[config.mk]
export PLATFORM = asap7
export DESIGN_NAME = branch_ctrl_ras
export DESIGN_NICKNAME = d
export VERILOG_FILES = /design/src/rtl/branch_ctrl_ras.sv
export SDC_FILE = /design/constraint.sdc
export NUM_CORES = 1
export LEC_CHECK = 0
export BUFFER_PORTS_ARGS = -buffer_cell BUFx2_ASAP7_75t_R
export CAP_MARGIN = 20
export CORE_MARGIN = 1.5
export CORE_UTILIZATION = 40
export CORNER = TC
export CTS_CLUSTER_DIAMETER = 25
export CTS_CLUSTER_SIZE = 40
export DETAILED_ROUTE_END_ITERATION = 16
export PLACE_DENSITY = 0.56
export SLEW_MARGIN = 15
export SYNTH_ARGS = -nofsm -noshare
export SYNTH_HDL_FRONTEND = slang
export SYNTH_SLANG_ARGS = --single-unit
[constraint.sdc]
# times in ps, capacitances in fF
create_clock -name clk -period 930 [get_ports clk]
set_input_delay 93 -clock clk [delete_from_list [all_inputs] [get_ports clk]]
set_output_delay 93 -clock clk [all_outputs]
set_load 1 [all_outputs]
[src/rtl/branch_ctrl_ras.sv]
// rtl/branch_ctrl_ras.sv - PC/branch controller with stored ALU flags and circular return-address stack
module branch_ctrl_ras #(
  parameter int                     PC_WIDTH  = 16,
  parameter int                     RAS_DEPTH = 8,
  parameter logic [PC_WIDTH-1:0]    RESET_PC  = '0
) (
  input  logic                          clk,
  input  logic                          rst,
  input  logic                          stall,
  input  logic                          branch_enable,
  input  logic [3:0]                    branch_type,
  input  logic [PC_WIDTH-1:0]           branch_offset,
  input  logic [1:0]                    flags_in,
  input  logic                          flags_we,
  output logic [PC_WIDTH-1:0]           pc_out,
  output logic                          taken,
  output logic [1:0]                    stored_flags,
  output logic [$clog2(RAS_DEPTH):0]    ras_count,
  output logic                          ras_overflow,
  output logic                          ras_underflow
);

  localparam int PTR_W = $clog2(RAS_DEPTH);
  localparam int CNT_W = PTR_W + 1;
  localparam logic [CNT_W-1:0] RAS_FULL = CNT_W'(RAS_DEPTH);

  localparam logic [3:0] BT_JMP  = 4'b1001;
  localparam logic [3:0] BT_BRZ  = 4'b1010;
  localparam logic [3:0] BT_BRNZ = 4'b1011;
  localparam logic [3:0] BT_BRNS = 4'b1100;
  localparam logic [3:0] BT_CALL = 4'b1101;
  localparam logic [3:0] BT_RET  = 4'b1110;

  logic [PC_WIDTH-1:0] r_pc;
  logic                r_taken;
  logic [1:0]          r_flags;
  logic [PTR_W-1:0]    r_top;
  logic [CNT_W-1:0]    r_count;
  logic                r_overflow;
  logic                r_underflow;
  logic [PC_WIDTH-1:0] r_ras [RAS_DEPTH];

  logic                w_redirect;
  logic                w_push;
  logic                w_pop;
  logic                w_ret_empty;
  logic [PC_WIDTH-1:0] w_pc_inc;
  logic [PC_WIDTH-1:0] w_pc_rel;
  logic [PC_WIDTH-1:0] w_pc_next;
  logic [PTR_W-1:0]    w_top_inc;

  // Power-of-two depth lets the pointer and PC arithmetic wrap naturally.
  assign w_pc_inc  = r_pc + PC_WIDTH'(1);
  assign w_pc_rel  = r_pc + branch_offset;
  assign w_top_inc = r_top + PTR_W'(1);

  // Decode the branch against the flags held before this edge (no flags_in bypass).
  always_comb begin
    w_redirect  = 1'b0;
    w_push      = 1'b0;
    w_pop       = 1'b0;
    w_ret_empty = 1'b0;
    if (branch_enable) begin
      case (branch_type)
        BT_JMP:  w_redirect = 1'b1;
        BT_BRZ:  w_redirect = r_flags[0];
        BT_BRNZ: w_redirect = ~r_flags[0];
        BT_BRNS: w_redirect = ~r_flags[1];
        BT_CALL: begin
          w_redirect = 1'b1;
          w_push     = 1'b1;
        end
        BT_RET: begin
          if (r_count != '0) begin
            w_redirect = 1'b1;
            w_pop      = 1'b1;
          end else begin
            w_ret_empty = 1'b1;
          end
        end
        default: ;
      endcase
    end
  end

  // Select the next PC: return address, relative target, or sequential.
  always_comb begin
    w_pc_next = w_pc_inc;
    if (w_pop)
      w_pc_next = r_ras[r_top];
    else if (w_redirect)
      w_pc_next = w_pc_rel;
  end

  // Control state: flags load even when stalled; PC, taken and RAS hold on stall.
  always_ff @(posedge clk) begin
    if (rst) begin
      r_pc        <= RESET_PC;
      r_taken     <= 1'b0;
      r_flags     <= 2'b00;
      r_top       <= '0;
      r_count     <= '0;
      r_overflow  <= 1'b0;
      r_underflow <= 1'b0;
    end else begin
      if (flags_we)
        r_flags <= flags_in;
      if (!stall) begin
        r_pc    <= w_pc_next;
        r_taken <= w_redirect;
        if (w_push) begin
          r_top <= w_top_inc;
          if (r_count == RAS_FULL)
            r_overflow <= 1'b1;
          else
            r_count <= r_count + 1'b1;
        end
        if (w_pop) begin
          r_top   <= r_top - 1'b1;
          r_count <= r_count - 1'b1;
        end
        if (w_ret_empty)
          r_underflow <= 1'b1;
      end
    end
  end

  // Return-address storage; a push when full simply overwrites the oldest slot.
  always_ff @(posedge clk) begin
    if (!rst && !stall && w_push)
      r_ras[w_top_inc] <= w_pc_inc;
  end

  assign pc_out        = r_pc;
  assign taken         = r_taken;
  assign stored_flags  = r_flags;
  assign ras_count     = r_count;
  assign ras_overflow  = r_overflow;
  assign ras_underflow = r_underflow;

endmodule

[asap7_excerpts/config.mk]
# Excerpt of asap7/config.mk
# A value set with ?= is a default, which the design's own settings replace.
export DONT_USE_CELLS          = *x1p*_ASAP7* *xp*_ASAP7*
export DONT_USE_CELLS          += SDF* ICG*
export IO_PLACER_H             ?= M4
export IO_PLACER_V             ?= M5
export PLACE_DENSITY ?= 0.60
export MIN_ROUTING_LAYER       ?= M2
export MIN_CLK_ROUTING_LAYER   ?= M4
export MAX_ROUTING_LAYER       ?= M7
[asap7_excerpts/tech.lef]
# Excerpt of asap7/lef/asap7_tech_1x_201209.lef
LAYER M1
  TYPE ROUTING ;
  DIRECTION VERTICAL ;
  PITCH 0.036 ;
  WIDTH 0.018 ;
END M1
LAYER M2
  TYPE ROUTING ;
  DIRECTION HORIZONTAL ;
  WIDTH 0.018 ;
  PITCH 0.045 0.036 ;
END M2
LAYER M3
  TYPE ROUTING ;
  DIRECTION VERTICAL ;
  PITCH 0.036 ;
  WIDTH 0.018 ;
END M3
LAYER M4
  TYPE ROUTING ;
  DIRECTION HORIZONTAL ;
  PITCH 0.048 ;
  WIDTH 0.024 ;
END M4
LAYER M5
  TYPE ROUTING ;
  DIRECTION VERTICAL ;
  PITCH 0.048 ;
  WIDTH 0.024 ;
END M5
LAYER M6
  TYPE ROUTING ;
  DIRECTION HORIZONTAL ;
  PITCH 0.064 ;
  WIDTH 0.032 ;
END M6
LAYER M7
  TYPE ROUTING ;
  DIRECTION VERTICAL ;
  PITCH 0.064 ;
  WIDTH 0.032 ;
  TYPE ROUTING ;
  DIRECTION VERTICAL ;
END M7
# Excerpt of asap7/lef/asap7sc7p5t_28_R_1x_220121a.lef
SITE asap7sc7p5t
  CLASS CORE ;
  SIZE 0.054 BY 0.270 ;
END asap7sc7p5t
[asap7_excerpts/setRC.tcl]
# Excerpt of asap7/setRC.tcl
# Resistance in kohm and capacitance in fF, per um of wire. Final timing uses extracted values instead.
set_layer_rc -layer M2 -resistance 4.62311E-02 -capacitance 1.84542E-01
set_layer_rc -layer M3 -resistance 3.63251E-02 -capacitance 1.53955E-01
set_layer_rc -layer M4 -resistance 2.03083E-02 -capacitance 1.89434E-01
set_layer_rc -layer M5 -resistance 1.93005E-02 -capacitance 1.71593E-01
set_layer_rc -layer M6 -resistance 1.18619E-02 -capacitance 1.76146E-01
set_layer_rc -layer M7 -resistance 1.25311E-02 -capacitance 1.47030E-01
set_wire_rc -signal -resistance 3.23151E-02 -capacitance 1.73323E-01
set_wire_rc -clock -resistance 5.13971E-02 -capacitance 1.44549E-01
[asap7_excerpts/cells.lib]
/* Excerpt of the cell library that the flow read, with its values unchanged. Cells: for some kinds
   of gate, the type with the most total area after synthesis of the first run. It also covers part
   of the worst setup path after synthesis of the first run. Some of that path's arcs have their
   delay table, with only the index points near the path's slews and loads. Of an arc's conditions,
   only those that set its delay on the path are kept. Units and nominal conditions, the same in
   each file, are given once. Other cells, attributes and tables are omitted. */
/* asap7/lib/NLDM/asap7sc7p5t_AO_RVT_TT_nldm_211120.lib.gz */
library (asap7sc7p5t_AO_RVT_TT_nldm_211120) {
  delay_model : table_lookup;
  capacitive_load_unit (1,ff);
  leakage_power_unit : "1pW";
  time_unit : "1ps";
  voltage_unit : "1V";
  nom_temperature : 25;
  nom_voltage : 0.7;
  operating_conditions (PVT_0P7V_25C) {
    process : 1;
    temperature : 25;
    voltage : 0.7;
  }
  lu_table_template (delay_template_7x7_x1) {
    variable_1 : input_net_transition;
    variable_2 : total_output_net_capacitance;
  }
  cell (AO21x1_ASAP7_75t_R) {
    area : 0.08748;
    leakage_power () {
      value : 121.333;
    }
    pin (Y) {
      direction : output;
      function : "(A1 * A2) + (B)";
    }
    pin (A1) {
      direction : input;
      capacitance : 0.556025;
      rise_capacitance : 0.556025;
      fall_capacitance : 0.547479;
    }
    pin (A2) {
      direction : input;
      capacitance : 0.57002;
      rise_capacitance : 0.57002;
      fall_capacitance : 0.56961;
    }
    pin (B) {
      direction : input;
      capacitance : 0.570737;
      rise_capacitance : 0.56451;
      fall_capacitance : 0.570737;
    }
  }
  cell (AO221x1_ASAP7_75t_R) {
    area : 0.1458;
    pin (Y) {
      direction : output;
      function : "(A1 * A2) + (B1 * B2) + (C)";
      timing () {
        related_pin : "A2";
        timing_sense : positive_unate;
        timing_type : combinational;
        when : "(A1 * !B1 * !B2 * !C)";
        cell_rise (delay_template_7x7_x1) {
          index_1 ("40, 80");
          index_2 ("0.72, 1.44");
          values ( \
            "34.0803, 37.7603", \
            "41.2878, 45.0792" \
          );
        }
      }
    }
    pin (A1) {
      direction : input;
      capacitance : 0.47191;
      rise_capacitance : 0.464921;
      fall_capacitance : 0.47191;
    }
    pin (A2) {
      direction : input;
      capacitance : 0.437606;
      rise_capacitance : 0.435392;
      fall_capacitance : 0.437606;
    }
    pin (B1) {
      direction : input;
      capacitance : 0.517836;
      rise_capacitance : 0.517645;
      fall_capacitance : 0.517836;
    }
    pin (B2) {
      direction : input;
      capacitance : 0.484954;
      rise_capacitance : 0.484954;
      fall_capacitance : 0.479405;
    }
    pin (C) {
      direction : input;
      capacitance : 0.481658;
      rise_capacitance : 0.475252;
      fall_capacitance : 0.481658;
    }
  }
}
/* asap7/lib/NLDM/asap7sc7p5t_OA_RVT_TT_nldm_211120.lib.gz */
library (asap7sc7p5t_OA_RVT_TT_nldm_211120) {
  cell (OA211x2_ASAP7_75t_R) {
    area : 0.11664;
    leakage_power () {
      value : 158.446;
    }
    pin (Y) {
      direction : output;
      function : "(A1 * B * C) + (A2 * B * C)";
    }
    pin (A1) {
      direction : input;
      capacitance : 0.488092;
      rise_capacitance : 0.483123;
      fall_capacitance : 0.488092;
    }
    pin (A2) {
      direction : input;
      capacitance : 0.516908;
      rise_capacitance : 0.516651;
      fall_capacitance : 0.516908;
    }
    pin (B) {
      direction : input;
      capacitance : 0.393812;
      rise_capacitance : 0.393812;
      fall_capacitance : 0.387549;
    }
    pin (C) {
      direction : input;
      capacitance : 0.404454;
      rise_capacitance : 0.404454;
      fall_capacitance : 0.395856;
    }
  }
}
/* asap7/lib/NLDM/asap7sc7p5t_SEQ_RVT_TT_nldm_220123.lib */
library (asap7sc7p5t_SEQ_RVT_TT_nldm_220123) {
  lu_table_template (delay_template_7x7) {
    variable_1 : input_net_transition;
    variable_2 : total_output_net_capacitance;
  }
  cell (DFFHQNx1_ASAP7_75t_R) {
    area : 0.2916;
    leakage_power () {
      value : 229.737;
    }
    pin (QN) {
      direction : output;
      function : "IQN";
      timing () {
        related_pin : "CLK";
        timing_sense : non_unate;
        timing_type : rising_edge;
        cell_fall (delay_template_7x7) {
          index_1 ("5, 10");
          index_2 ("2.88, 5.76, 11.52");
          values ( \
            "58.9449, 71.3712, 92.0028", \
            "60.6831, 73.1098, 93.7363" \
          );
        }
      }
    }
    pin (CLK) {
      direction : input;
      capacitance : 0.474736;
      rise_capacitance : 0.474467;
      fall_capacitance : 0.474736;
    }
    pin (D) {
      direction : input;
      capacitance : 0.558822;
      rise_capacitance : 0.558822;
      fall_capacitance : 0.555706;
    }
    ff (IQN,IQNN) {
      clocked_on : "CLK";
      next_state : "!D";
    }
  }
}
/* asap7/lib/NLDM/asap7sc7p5t_SIMPLE_RVT_TT_nldm_211120.lib.gz */
library (asap7sc7p5t_SIMPLE_RVT_TT_nldm_211120) {
  lu_table_template (delay_template_7x7_x1) {
    variable_1 : input_net_transition;
    variable_2 : total_output_net_capacitance;
  }
  cell (NAND2x1_ASAP7_75t_R) {
    area : 0.08748;
    leakage_power () {
      value : 91.2355;
    }
    pin (Y) {
      direction : output;
      function : "(!A) + (!B)";
    }
    pin (A) {
      direction : input;
      capacitance : 0.990183;
      rise_capacitance : 0.990183;
      fall_capacitance : 0.953971;
    }
    pin (B) {
      direction : input;
      capacitance : 0.990331;
      rise_capacitance : 0.988843;
      fall_capacitance : 0.990331;
    }
  }
  cell (NOR2x1_ASAP7_75t_R) {
    area : 0.08748;
    leakage_power () {
      value : 82.0628;
    }
    pin (Y) {
      direction : output;
      function : "(!A * !B)";
    }
    pin (A) {
      direction : input;
      capacitance : 1.00136;
      rise_capacitance : 0.963743;
      fall_capacitance : 1.00136;
    }
    pin (B) {
      direction : input;
      capacitance : 1.01718;
      rise_capacitance : 1.01718;
      fall_capacitance : 1.01471;
    }
  }
  cell (OR4x1_ASAP7_75t_R) {
    area : 0.10206;
    pin (Y) {
      direction : output;
      function : "(A) + (B) + (C) + (D)";
      timing () {
        related_pin : "D";
        timing_sense : positive_unate;
        timing_type : combinational;
        cell_fall (delay_template_7x7_x1) {
          index_1 ("10, 20, 40, 80");
          index_2 ("1.44, 2.88, 5.76");
          values ( \
            "41.7428, 48.3407, 59.393", \
            "43.6281, 50.2253, 61.2706", \
            "47.0284, 53.5922, 64.6341", \
            "52.0525, 58.8766, 70.0989" \
          );
        }
      }
    }
    pin (A) {
      direction : input;
      capacitance : 0.596175;
      rise_capacitance : 0.596175;
      fall_capacitance : 0.592498;
    }
    pin (B) {
      direction : input;
      capacitance : 0.551855;
      rise_capacitance : 0.541074;
      fall_capacitance : 0.551855;
    }
    pin (C) {
      direction : input;
      capacitance : 0.547777;
      rise_capacitance : 0.537029;
      fall_capacitance : 0.547777;
    }
    pin (D) {
      direction : input;
      capacitance : 0.567232;
      rise_capacitance : 0.554792;
      fall_capacitance : 0.567232;
    }
  }
  cell (XNOR2x1_ASAP7_75t_R) {
    area : 0.17496;
    pin (Y) {
      direction : output;
      function : "(A * B) + (!A * !B)";
      timing () {
        related_pin : "B";
        timing_sense : negative_unate;
        timing_type : combinational;
        when : "!A";
        cell_rise (delay_template_7x7_x1) {
          index_1 ("20, 40, 80");
          index_2 ("1.44, 2.88, 5.76");
          values ( \
            "17.0987, 22.7931, 34.0636", \
            "21.2578, 27.8276, 39.3566", \
            "27.2954, 35.4204, 49.0913" \
          );
        }
      }
    }
    pin (A) {
      direction : input;
      capacitance : 1.51956;
      rise_capacitance : 1.48636;
      fall_capacitance : 1.51956;
    }
    pin (B) {
      direction : input;
      capacitance : 1.51635;
      rise_capacitance : 1.50544;
      fall_capacitance : 1.51635;
    }
  }
}
== Use of the excerpt's cells after synthesis of the first run ==
{| class="wikitable"
|+ Cells by type
! cell type !! number !! total area (um^2)
|-
| DFFHQNx1 || 159 || 46.364
|-
| AO21x1 || 158 || 13.822
|-
| NOR2x1 || 103 || 9.010
|-
| OA211x2 || 77 || 8.981
|-
| NAND2x1 || 94 || 8.223
|-
| AO221x1 || 6 || 0.875
|-
| OR4x1 || 5 || 0.510
|-
| XNOR2x1 || 1 || 0.175
|-
| other types (26) || 446 || 40.824
|-
| all cells || 1,049 || 128.785
|}

== Slew, load and delay along the worst setup path after synthesis of the first run ==
OpenSTA, ideal clock, no wires.

* Path type: register -> register
* Clock arrival at the launching flip-flop: 0.0 ps

{| class="wikitable"
|+ Arc by arc
! cell type !! pins !! edge in and out !! slew at the input (ps) !! fanout !! load (fF) !! arc delay (ps)
|-
| DFFHQNx1 || CLK to QN || rise to fall || 0.0 || 5 || 3.56 || 60.1
|-
| OR5x1 || D to Y || fall to fall || 39.3 || 3 || 1.91 || 58.2
|-
| OR3x1 || B to Y || fall to fall || 24.9 || 4 || 2.91 || 41.7
|-
| OR4x1 || D to Y || fall to fall || 26.7 || 3 || 2.34 || 48.9
|-
| OR3x1 || C to Y || fall to fall || 25.3 || 2 || 2.04 || 38.2
|-
| XNOR2x1 || B to Y || fall to rise || 21.2 || 9 || 4.92 || 31.1
|-
| AO221x1 || A2 to Y || rise to rise || 50.7 || 1 || 1.06 || 37.8
|-
| OA31x2 || A3 to Y || rise to rise || 17.0 || 1 || 0.56 || 26.1
|}

* Arrival time: 342.1 ps
* Required time: 910.3 ps
* Path slack: 568.2 ps

==> summary.md, run 1 <==
| Metric | Value |
|---|---|
| Status | `completed` |
| First-pass GRT wire length | `4.28 mm` |
| Hold Fails Final Rpt | `0` |
| Register area share after synthesis | `between 30% and 40%` |
| Fin area | `roughly 140 sq um` |
| Setup crit end kind | `flip-flop` |
| Min cycle time layout | `approximately 450 ps` |
| Routed WL | `2.80 mm` |
| RSZ-0062 raised after global routing | `false` |
| Antenna diodes | `0` |
| Dpl cell area | `around 130 sq um` |
| TNS Setup | `0 ps` |
| Vias in the first global route | `7,897` |
| # resized after CTS | `0` |
| Clk pwr share | `a little over two fifths` |
| Total congestion overflow | `0` |
| Synth Cell Area | `129 sq um` |
| Number of top-level pins | `52` |
| RePlAce Congestion | `0.560` |
| Root Buffer | `BUFx4` |
| Count of cell types in the netlist | `34` |
| Post-route clock period utilization | `about half` |
| Sw power | `approximately 0.00012 W` |
| Crit-path max FO | `12` |
| Die area | `439 sq um` |
| Die Y | `roughly 21 microns` |
| Ys async rst share | `0%` |
| Area leader, netlist | `DFFHQNx1` |
| Post-CTS Hold Fix Bufs | `0` |
| Gate count after technology mapping | `approximately 1,000` |
| Total core area | `approximately 320 sq um` |
| Combinational share of power | `around 13%` |
| Clock buffer count from CTS | `17` |
| Hold Worst Slack | `about 26 ps` |
| Min-delay worst type | `input pin to flip-flop` |
| Share of layout cells above drive strength 1 | `about 32%` |
| Skew final | `6.17 ps` |
| Syn_nets | `1,078` |
| Clk sink count | `between 150 and 200` |
| YS warnings | `1` |
| Utilization after layout | `43.7%` |
| Post-CTS Setup Bufs | `0` |
| Least-Margin Pin Slew | `around 240 ps` |
| FP Rows | `66` |
| Fillers | `~1,700` |
| Die Wd | `between 20 and 25 microns` |
| PwrDens | `about 3500 mW/mm^2` |
| Slew headroom | `roughly 25%` |
| Via density per instance | `about 7.4` |
| Required @ worst endpoint | `approximately 1000 ps` |
| Final HPWL DP | `~1.9 mm` |
| Worst EP arrival | `roughly 520 ps` |
| NumNets Final | `1,099` |
| # Max-Cap Violations | `0` |
| H-tree Lvls | `4` |
| Starting Density | `40.3%` |
| Placed Cells | `around 1,200` |
| Switching Fraction | `25.2%` |
| Total GRT Usage | `7.73%` |
| Synth Flop Type | `DFFHQNx1` |
| IR drop worst, VDD | `~0.0012 V` |
| Yosys reg bits | `159` |
| Port bufs | `between 50 and 60` |
| ANT nets after route | `0` |
| Sequential group share of total power | `44.3%` |
| Clk slew on worst S/H paths | `between 15 and 20 ps` |
| Clk Latency, worst-skew pair | `slightly below 90 ps` |
| 1st-iter DRT viols | `243` |
| CTS tree | `built` |
| R2R Setup Slk | `479 ps` |
| Largest net degree at the start of global routing | `between 50 and 60` |
| Vias | `~9,000` |
| Lkg Pwr | `around 140 nW` |
| Drt first pass iters | `4` |
| Fmax achieved | `approximately 2.2 GHz` |
| CP Class | `flip-flop to flip-flop` |
| Post-synth top area share | `roughly 36%` |
| WL per Instance | `approximately 2.3 microns` |
| Pint | `0.000370 W` |
| Setup Viol. Count Final | `0` |
| # DRC | `0` |
| Max-slew violations | `0` |
| Startpoint types | `flip-flop` |
| Clock tree buffer depth | `2` |
| Syn_area_per_cell | `~0.12 sq um` |
| Final non-filler cell total | `roughly 1,200` |
| Top cells by area, synth | `DFFHQNx1, AO21x1, NOR2x1, OA211x2, NAND2x1` |
| Area Growth Syn to Fin | `8.46%` |
==> through the flow <==
step / setup WS, ps / power [W]
final: 479 / 0.000495
after global routing: 449 / 0.000507
after CTS: 470 / 0.000498
after global placement: 474 / 0.000289
after floorplan: 568 / 0.000278
after detailed placement: 468 / 0.000289
==> synth_stat cells (28+ instances only) <==
| master | n |
|---|---|
| DFFHQNx1 | 159 |
| AO21x1 | 158 |
| NOR2x1 | 103 |
| INVx1 | 101 |
| NAND2x1 | 94 |
| OA211x2 | 77 |
| BUFx2 | 60 |
| AND2x2 | 52 |
| OA21x2 | 37 |
| OR3x1 | 36 |
| XNOR2x2 | 31 |
| OR2x2 | 28 |
==> final timing paths <==
path                                  start                         to  depth (start not counted)
setup / recovery     pc_out[0]$_SDFFE_PP0N_    pc_out[10]$_SDFFE_PP0N_                         10
hold / removal                          rst     pc_out[0]$_SDFFE_PP0N_                          2
setup reg to reg     pc_out[0]$_SDFFE_PP0N_    pc_out[10]$_SDFFE_PP0N_                         10
hold reg to reg   ras_overflow$_SDFFE_PP0P_  ras_overflow$_SDFFE_PP0P_                          1
==> worst max-delay path, stage by stage (launching register included) <==
cell and delay [ps]:
DFFHQNx1 95, INVx1 60, AND2x2 41, FAx1 30, INVx1 18, MAJx2 33, MAJx2 33, AO21x1 31
AO21x1 33, XOR2x2 37, OA21x2 21
==> layout by cell type (no fill, tap or decap), types with 3 or more instances in the layout <==
cell type / n
NOR2x1: 103
INVx1: 101
AND2x2: 52
XOR2x2: 10
MAJx2: 5
OR3x1: 36
DFFHQNx1: 158
AND3x1: 21
OA211x2: 77
OA21x2: 37
AOI211x1: 3
BUFx3: 10
BUFx24: 4
OAI21x1: 14
BUFx10: 16
XNOR2x2: 31
AO221x1: 6
AOI21x1: 5
INVx5: 3
NAND2x1: 94
AO31x2: 4
BUFx2: 52
OR4x1: 5
AO32x1: 6
AND4x1: 11
INVx3: 3
OR2x2: 28
AO21x1: 158
OA31x2: 4
AO22x1: 7
==> cells by family after synthesis <==
family                     share of synthesized area, %
DFF                                                36.0
buffers and inverters                              6.89
and+or+nand+nor                                    24.1
xor gates and xnor gates                           5.24
AOI/OAI and AO/OA                                  26.9
adders and majority gates                         0.826
==> area by class of cell <==
type                    count  area [sq um]  area share [%]
repair buffers             63          4.88            3.50
flip-flops and latches    159          46.4            33.2
clock inverters            10          1.40            1.00
well taps                 132          3.85            2.76
clock buffers              22          5.19            3.72
multi-input cells         728          73.5            52.7
inverters                 101          4.42            3.16
==> state kept, by name, indices dropped and copies added (netlist names), named ones only <==
| register | cells |
|---|---|
| r_top | 3 |
| ras_count | 4 |
| r_ras | 128 |
| ras_underflow | 1 |
| pc_out | 16 |
| taken | 1 |
| stored_flags | 2 |
| ras_overflow | 1 |
==> metal layers <==
metal / wire [microns] / track usage, % / vias to the layer above
M2: 1280 / 19.1 / 4989
M4: 169 / 1.78 / 49
M5: 50 / 1.58 / 0
M7: 0 / 0 / -
M3: 1300 / 15.1 / 352
M1: - / - / 3589
M6: 0 / 0 / 0
==> power by group through the flow <==
stage / Combinational (W) / Clock (W) / Sequential [W]
after floorplan: 0.0000537 / 0 / 0.000224
after global placement: 0.0000629 / 0 / 0.000226
after detailed placement: 0.0000629 / 0 / 0.000226
after CTS: 0.0000632 / 0.000215 / 0.000220
after global routing: 0.0000663 / 0.000221 / 0.000220
final: 0.0000630 / 0.000213 / 0.000219
(Power assumes the default switching activity.)
==> inputs of run 2 (changes only) <==
==> constraint.sdc (replaced) <==
# times in ps, capacitances in fF
create_clock -name clk -period 460 [get_ports clk]
set_input_delay 46 -clock clk [delete_from_list [all_inputs] [get_ports clk]]
set_output_delay 46 -clock clk [all_outputs]
set_load 1 [all_outputs]
==> summary.md, run 2 (synthesis results as in run 1) <==
| Metric | Value |
|---|---|
| Placed Cells | `between 1,000 and 1,500` |
| # resized after CTS | `0` |
| Status | `completed` |
| Total core area | `approximately 320 sq um` |
| ANT nets after route | `0` |
| Clk slew on worst S/H paths | `17 ps` |
| Largest register FFs | `between 100 and 150` |
| FP Rows | `between 60 and 70` |
| Crit path max-delay cell type | `DFFHQNx1` |
| Least-Margin Pin Slew | `~160 ps` |
| Wl on M2 | `1.30 mm` |
| Skew final | `5.94 ps` |
| IR drop worst, VDD | `between 0.002 and 0.003 V` |
| Hold Fails Final Rpt | `0` |
| Total congestion overflow | `0` |
| Root Buffer | `BUFx4` |
| M4 WL | `146 microns` |
| Routed WL | `around 2.8 mm` |
| First-pass GRT wire length | `4.36 mm` |
| Setup crit end kind | `flip-flop` |
| Die area | `between 400 and 500 sq um` |
| Post-route clock period utilization | `85.5%` |
| TNS Setup | `0 ps` |
| Lkg Pwr | `between 100 and 150 nW` |
| Max-slew violations | `0` |
| Final HPWL DP | `just under 2 mm` |
| Final non-filler cell total | `between 1,000 and 1,500` |
| Clk sink count | `159` |
| Number of top-level pins | `52` |
| 1st-iter DRT viols | `195` |
| Storage cell area | `about 46 sq um` |
| Via density per instance | `a little over 7` |
| Startpoint types | `flip-flop` |
| H-tree Lvls | `4` |
| RePlAce Congestion | `~0.56` |
| Setup Viol. Count Final | `0` |
| CTS tree | `built` |
| Crit-path max FO | `9` |
| Share of layout cells above drive strength 1 | `33.2%` |
| Area Growth Syn to Fin | `9.05%` |
| Worst EP arrival | `between 400 and 500 ps` |
| Port bufs | `51` |
| M3 wire len | `around 1.3 mm` |
| Drt first pass iters | `3` |
| Most frequent cells in the layout | `AO21x1, DFFHQNx1, NOR2x1, INVx1, NAND2x1` |
| Antenna diodes | `0` |
| Die Y | `roughly 21 microns` |
| Most used cell, CP | `OR3x1` |
| CP top delay family | `simple AND/OR/NAND/NOR gates` |
| Slew headroom | `48.5%` |
| Fin area | `about 140 sq um` |
| Required @ worst endpoint | `around 530 ps` |
| Vias | `approximately 9,000` |
| Min-delay worst type | `input pin to flip-flop` |
| Starting Density | `40.3%` |
| WL per Instance | `around 2.3 microns` |
| Clock tree buffer depth | `2` |
| Total GRT Usage | `under 10%` |
| CP Class | `flip-flop to flip-flop` |
| CP peak stage delay | `roughly 73 ps` |
| Clock buffer count from CTS | `17` |
| NumNets Final | `approximately 1,100` |
| RSZ-0062 raised after global routing | `false` |
| Cells along the critical path | `OR5x1 -> OR3x1 -> OR4x1 -> OR3x1 -> XNOR2x1 -> AO221x1 -> OA31x2` |
| Buf/Inv on CP | `0` |
| # Max-Cap Violations | `0` |
| Footprint of the multi-input gates | `73.5 sq um` |
| Min cycle time layout | `393 ps` |
| Dpl cell area | `about 130 sq um` |
| PwrDens | `7060 mW/mm^2` |
| Largest net degree at the start of global routing | `43` |
| Fmax achieved | `approximately 2.5 GHz` |
| Vias in the first global route | `~8,000` |
| # DRC | `0` |
| Fillers | `1,664` |
| Die Wd | `20.9 microns` |
| Clk Latency, worst-skew pair | `roughly 86 ps` |
| Biggest register | `r_ras` |
==> run 2: changes by cell type in the layout (fill, tap and decap cells not counted), sizes merged <==
| cell | delta |
|---|---|
| CKINVDC | -2 |
| BUF | +19 |
==> run 2: path summary, 6_finish.rpt <==
kind | startpoint | endpoint | slack [ps] | cells after the start
worst max register to register | pc_out[1]$_SDFFE_PP0N_ | pc_out[15]$_SDFFE_PP0N_ | 67 | 7
worst max-delay path | pc_out[1]$_SDFFE_PP0N_ | pc_out[15]$_SDFFE_PP0N_ | 67 | 7
worst min-delay path | stall | ras_overflow$_SDFFE_PP0P_ | 4 | 3
worst min register to register | ras_overflow$_SDFFE_PP0P_ | ras_overflow$_SDFFE_PP0P_ | 54 | 1
==> run 2: layer usage <==
layer / track usage, % / vias to the layer above / part of all wire (%)
M7: 0 / - / 0
M6: 0 / 0 / 0
M5: 1.48 / 0 / 1.5
M4: 1.59 / 38 / 5.2
M3: 15.4 / 303 / 47
M2: 19.7 / 5002 / 46
M1: - / 3623 / -
==> run 2: power breakdown <==
part	leakage, nW	internal [W]	switching, W
Clock	8.84	0.000250	0.000168
Combinational	94.4	0.0000675	0.0000625
Sequential	34.6	0.000430	0.0000126
Total	138	0.000747	0.000243
==> run 2: through the flow <==
step	hold slack, ps	util (%)	power [W]	worst slack (ps)
floorplan	40.7	-	0.000561	98.2
global placement	54.3	42.0	0.000586	68.9
detailed placement	53.9	42.0	0.000585	65.1
CTS	0.795	44.0	0.000996	65.4
global route	1.17	44.0	0.00101	56.6
finish	4.16	44.0	0.000991	66.5
==> run 2: what timing repair did <==
item / 4_1_cts / 5_1_grt
hold buffers: 5 / 0
endpoints found under the hold margin: 5 / 0
setup buffers: 0 / 0
==> run 2: final cells by class <==
cell class,instances,area share (%)
repair buffers,80,4.44
clock inverters,8,0.509
flip-flops and latches,159,33.0
well taps,132,2.74
clock buffers,24,3.76
multi-input cells,728,52.4
inverters,101,3.15
==> run 2: worst reg2reg max path, delay by kind of cell, from the launching register on <==
family,cells,stage delay [ps]
AOI/OAI and AO/OA,2,70
xor gates and xnor gates,1,37
DFF,1,73
and+or+nand+nor,4,201
==> inputs of run 3 (changes only) <==
--- a/config.mk
+++ b/config.mk
@@ -7,6 +7,7 @@
 export LEC_CHECK = 0
 export BUFFER_PORTS_ARGS = -buffer_cell BUFx2_ASAP7_75t_R
 export CAP_MARGIN = 20
+export CORE_ASPECT_RATIO = 1.2
 export CORE_MARGIN = 1.5
 export CORE_UTILIZATION = 40
 export CORNER = TC
==> summary.md, run 3 (synthesis results as in run 1) <==
| Metric | Value |
|---|---|
| CP Class | `flip-flop to flip-flop` |
| Worst setup margin | `roughly 66 ps` |
| Setup crit end kind | `flip-flop` |
| R2R Setup Slk | `about 66 ps` |
| # Max-Cap Violations | `0` |
| Root Buffer | `BUFx4` |
| PwrDens | `6730 mW/mm^2` |
| Final non-filler cell total | `roughly 1,200` |
| Clock tree buffer depth | `2` |
| CP peak stage delay | `slightly above 70 ps` |
| Share of layout cells above drive strength 1 | `roughly a third` |
| Skew final | `between 5 and 6 ps` |
| Total core area | `around 320 sq um` |
| Worst EP arrival | `around 470 ps` |
| Port bufs | `51` |
| Clk slew on worst S/H paths | `approximately 16 ps` |
| Routed WL | `2.78 mm` |
| Die Y | `~23 microns` |
| Clk Latency, worst-skew pair | `86 ps` |
| Dpl cell area | `~130 sq um` |
| Fmax achieved | `between 2 and 3 GHz` |
| Most frequent cells in the layout | `AO21x1, DFFHQNx1, NOR2x1, INVx1, NAND2x1` |
| ANT nets after route | `0` |
| Largest net degree at the start of global routing | `58` |
| Die Wd | `around 19 microns` |
| Setup Viol. Count Final | `0` |
| Vias in the first global route | `roughly 8,000` |
| RePlAce Congestion | `between 0.5 and 0.6` |
| Max-slew violations | `0` |
| Clock buffer count from CTS | `17` |
| Worst R2R End | `pc_out[15]$_SDFFE_PP0N_` |
| Min-delay worst type | `input pin to flip-flop` |
| Die area | `439 sq um` |
| Placed Cells | `between 1,000 and 1,500` |
| TNS Setup | `0 ps` |
| Startpoint types | `flip-flop` |
| Biggest register | `r_ras` |
| # DRC | `0` |
| CTS tree | `built` |
| # resized after CTS | `0` |
| Most used cell, CP | `OR3x1` |
| RSZ-0062 raised after global routing | `false` |
| Crit path max-delay cell type | `DFFHQNx1` |
| Post-route clock period utilization | `85.7%` |
| Worst slack, placed | `between 60 and 70 ps` |
| WL per Instance | `2.25 microns` |
| Vias | `about 8,800` |
| IR drop worst, VDD | `0.00238 V` |
| Slew headroom | `46.7%` |
| Hold Fails Final Rpt | `0` |
| Drt first pass iters | `4` |
| First-pass GRT wire length | `around 4.3 mm` |
| Status | `completed` |
| Antenna diodes | `0` |
| H-tree Lvls | `4` |
| Crit-path max FO | `9` |
| Lkg Pwr | `about 140 nW` |
| Area Growth Syn to Fin | `8.48%` |
| Worst r2r src | `pc_out[1]$_SDFFE_PP0N_` |
| Least-Margin Pin Slew | `170 ps` |
| Clk sink count | `between 150 and 200` |
| Min cycle time layout | `just under 400 ps` |
| Fillers | `about 1,600` |
| Total congestion overflow | `0` |
| Post-CTS Setup Bufs | `0` |
| Final HPWL DP | `~1.9 mm` |
| Reg2reg path depth | `7` |
| NumNets Final | `between 1,000 and 1,500` |
| FP Rows | `72` |
| Crit path capture | `pc_out[15]$_SDFFE_PP0N_` |
| Total GRT Usage | `7.70%` |
| Required @ worst endpoint | `531 ps` |
| 1st-iter DRT viols | `between 150 and 200` |
| Starting Density | `40.5%` |
| Via density per instance | `just over 7` |
| Cells along the critical path | `OR5x1 -> OR3x1 -> OR4x1 -> OR3x1 -> XNOR2x1 -> AO221x1 -> OA31x2` |
| Number of top-level pins | `52` |
| Fin area | `140 sq um` |
| Largest register FFs | `128` |
| Crit path launch | `pc_out[1]$_SDFFE_PP0N_` |
-- run 3: worst min path at each step --
stage	start	end	slack, ps	cells past startpoint
4_1_cts	stall	ras_overflow$_SDFFE_PP0P_	1	3
3_3_place_gp	ras_overflow$_SDFFE_PP0P_	ras_overflow$_SDFFE_PP0P_	55	1
6_report	branch_type[1]	ras_underflow$_SDFFE_PP0P_	8	3
5_1_grt	branch_type[1]	ras_underflow$_SDFFE_PP0P_	1	3
2_1_floorplan	rst	pc_out[0]$_SDFFE_PP0N_	41	1
3_5_place_dp	ras_overflow$_SDFFE_PP0P_	ras_overflow$_SDFFE_PP0P_	54	1
-- run 3: layout make-up --
class	count	area (sq um)	share of cell area, %
Clock buffer	29	4.99	3.57
Clock inverter	2	0.146	0.104
Inverter	101	4.42	3.16
Multi-Input combinational cell	728	73.5	52.6
Sequential cell	159	46.4	33.2
Tap cell	144	4.20	3.01
Timing Repair Buffer	75	6.02	4.31
-- run 3: per-layer routing --
layer / part of all wire, % / GRT usage, % / wire length, microns / up-vias
M1: - / - / - / 3611
M7: 0 / 0 / 0 / -
M4: 5.4 / 1.65 / 150 / 43
M6: 0 / 0 / 0 / 0
M2: 42 / 17.7 / 1170 / 4888
M5: 1.9 / 1.60 / 52 / 0
M3: 50 / 16.2 / 1410 / 296
-- run 3: per-stage QoR --
step	total power (W)	utilization, %	hold WS [ps]
3_5_place_dp	0.000585	42.2	54.0
4_1_cts	0.000947	43.9	0.995
5_1_grt	0.000967	43.9	1.29
3_3_place_gp	0.000586	42.2	54.8
6_report	0.000941	43.9	8.07
2_1_floorplan	0.000561	-	40.7
-- run 3: critical path, delay by kind of cell, from the launching register on --
family,cells,cell delay (ps)
flip-flops,1,72
AO/OA/AOI/OAI,2,69
XOR/XNOR,1,38
AND/OR/NAND/NOR,4,199
-- run 3: repair_timing --
item | 4_1_cts | 5_1_grt
setup endpoints to repair | 0 | 0
endpoints found under the hold margin | 5 | 1
hold buffers | 5 | 1
-- run 3: power by group --
part | internal, W | leakage, nW | switching [W]
combinational | 0.0000675 | 94.1 | 0.0000619
sequential | 0.000431 | 34.6 | 0.0000128
clock | 0.000216 | 7.30 | 0.000152
total | 0.000714 | 136 | 0.000226
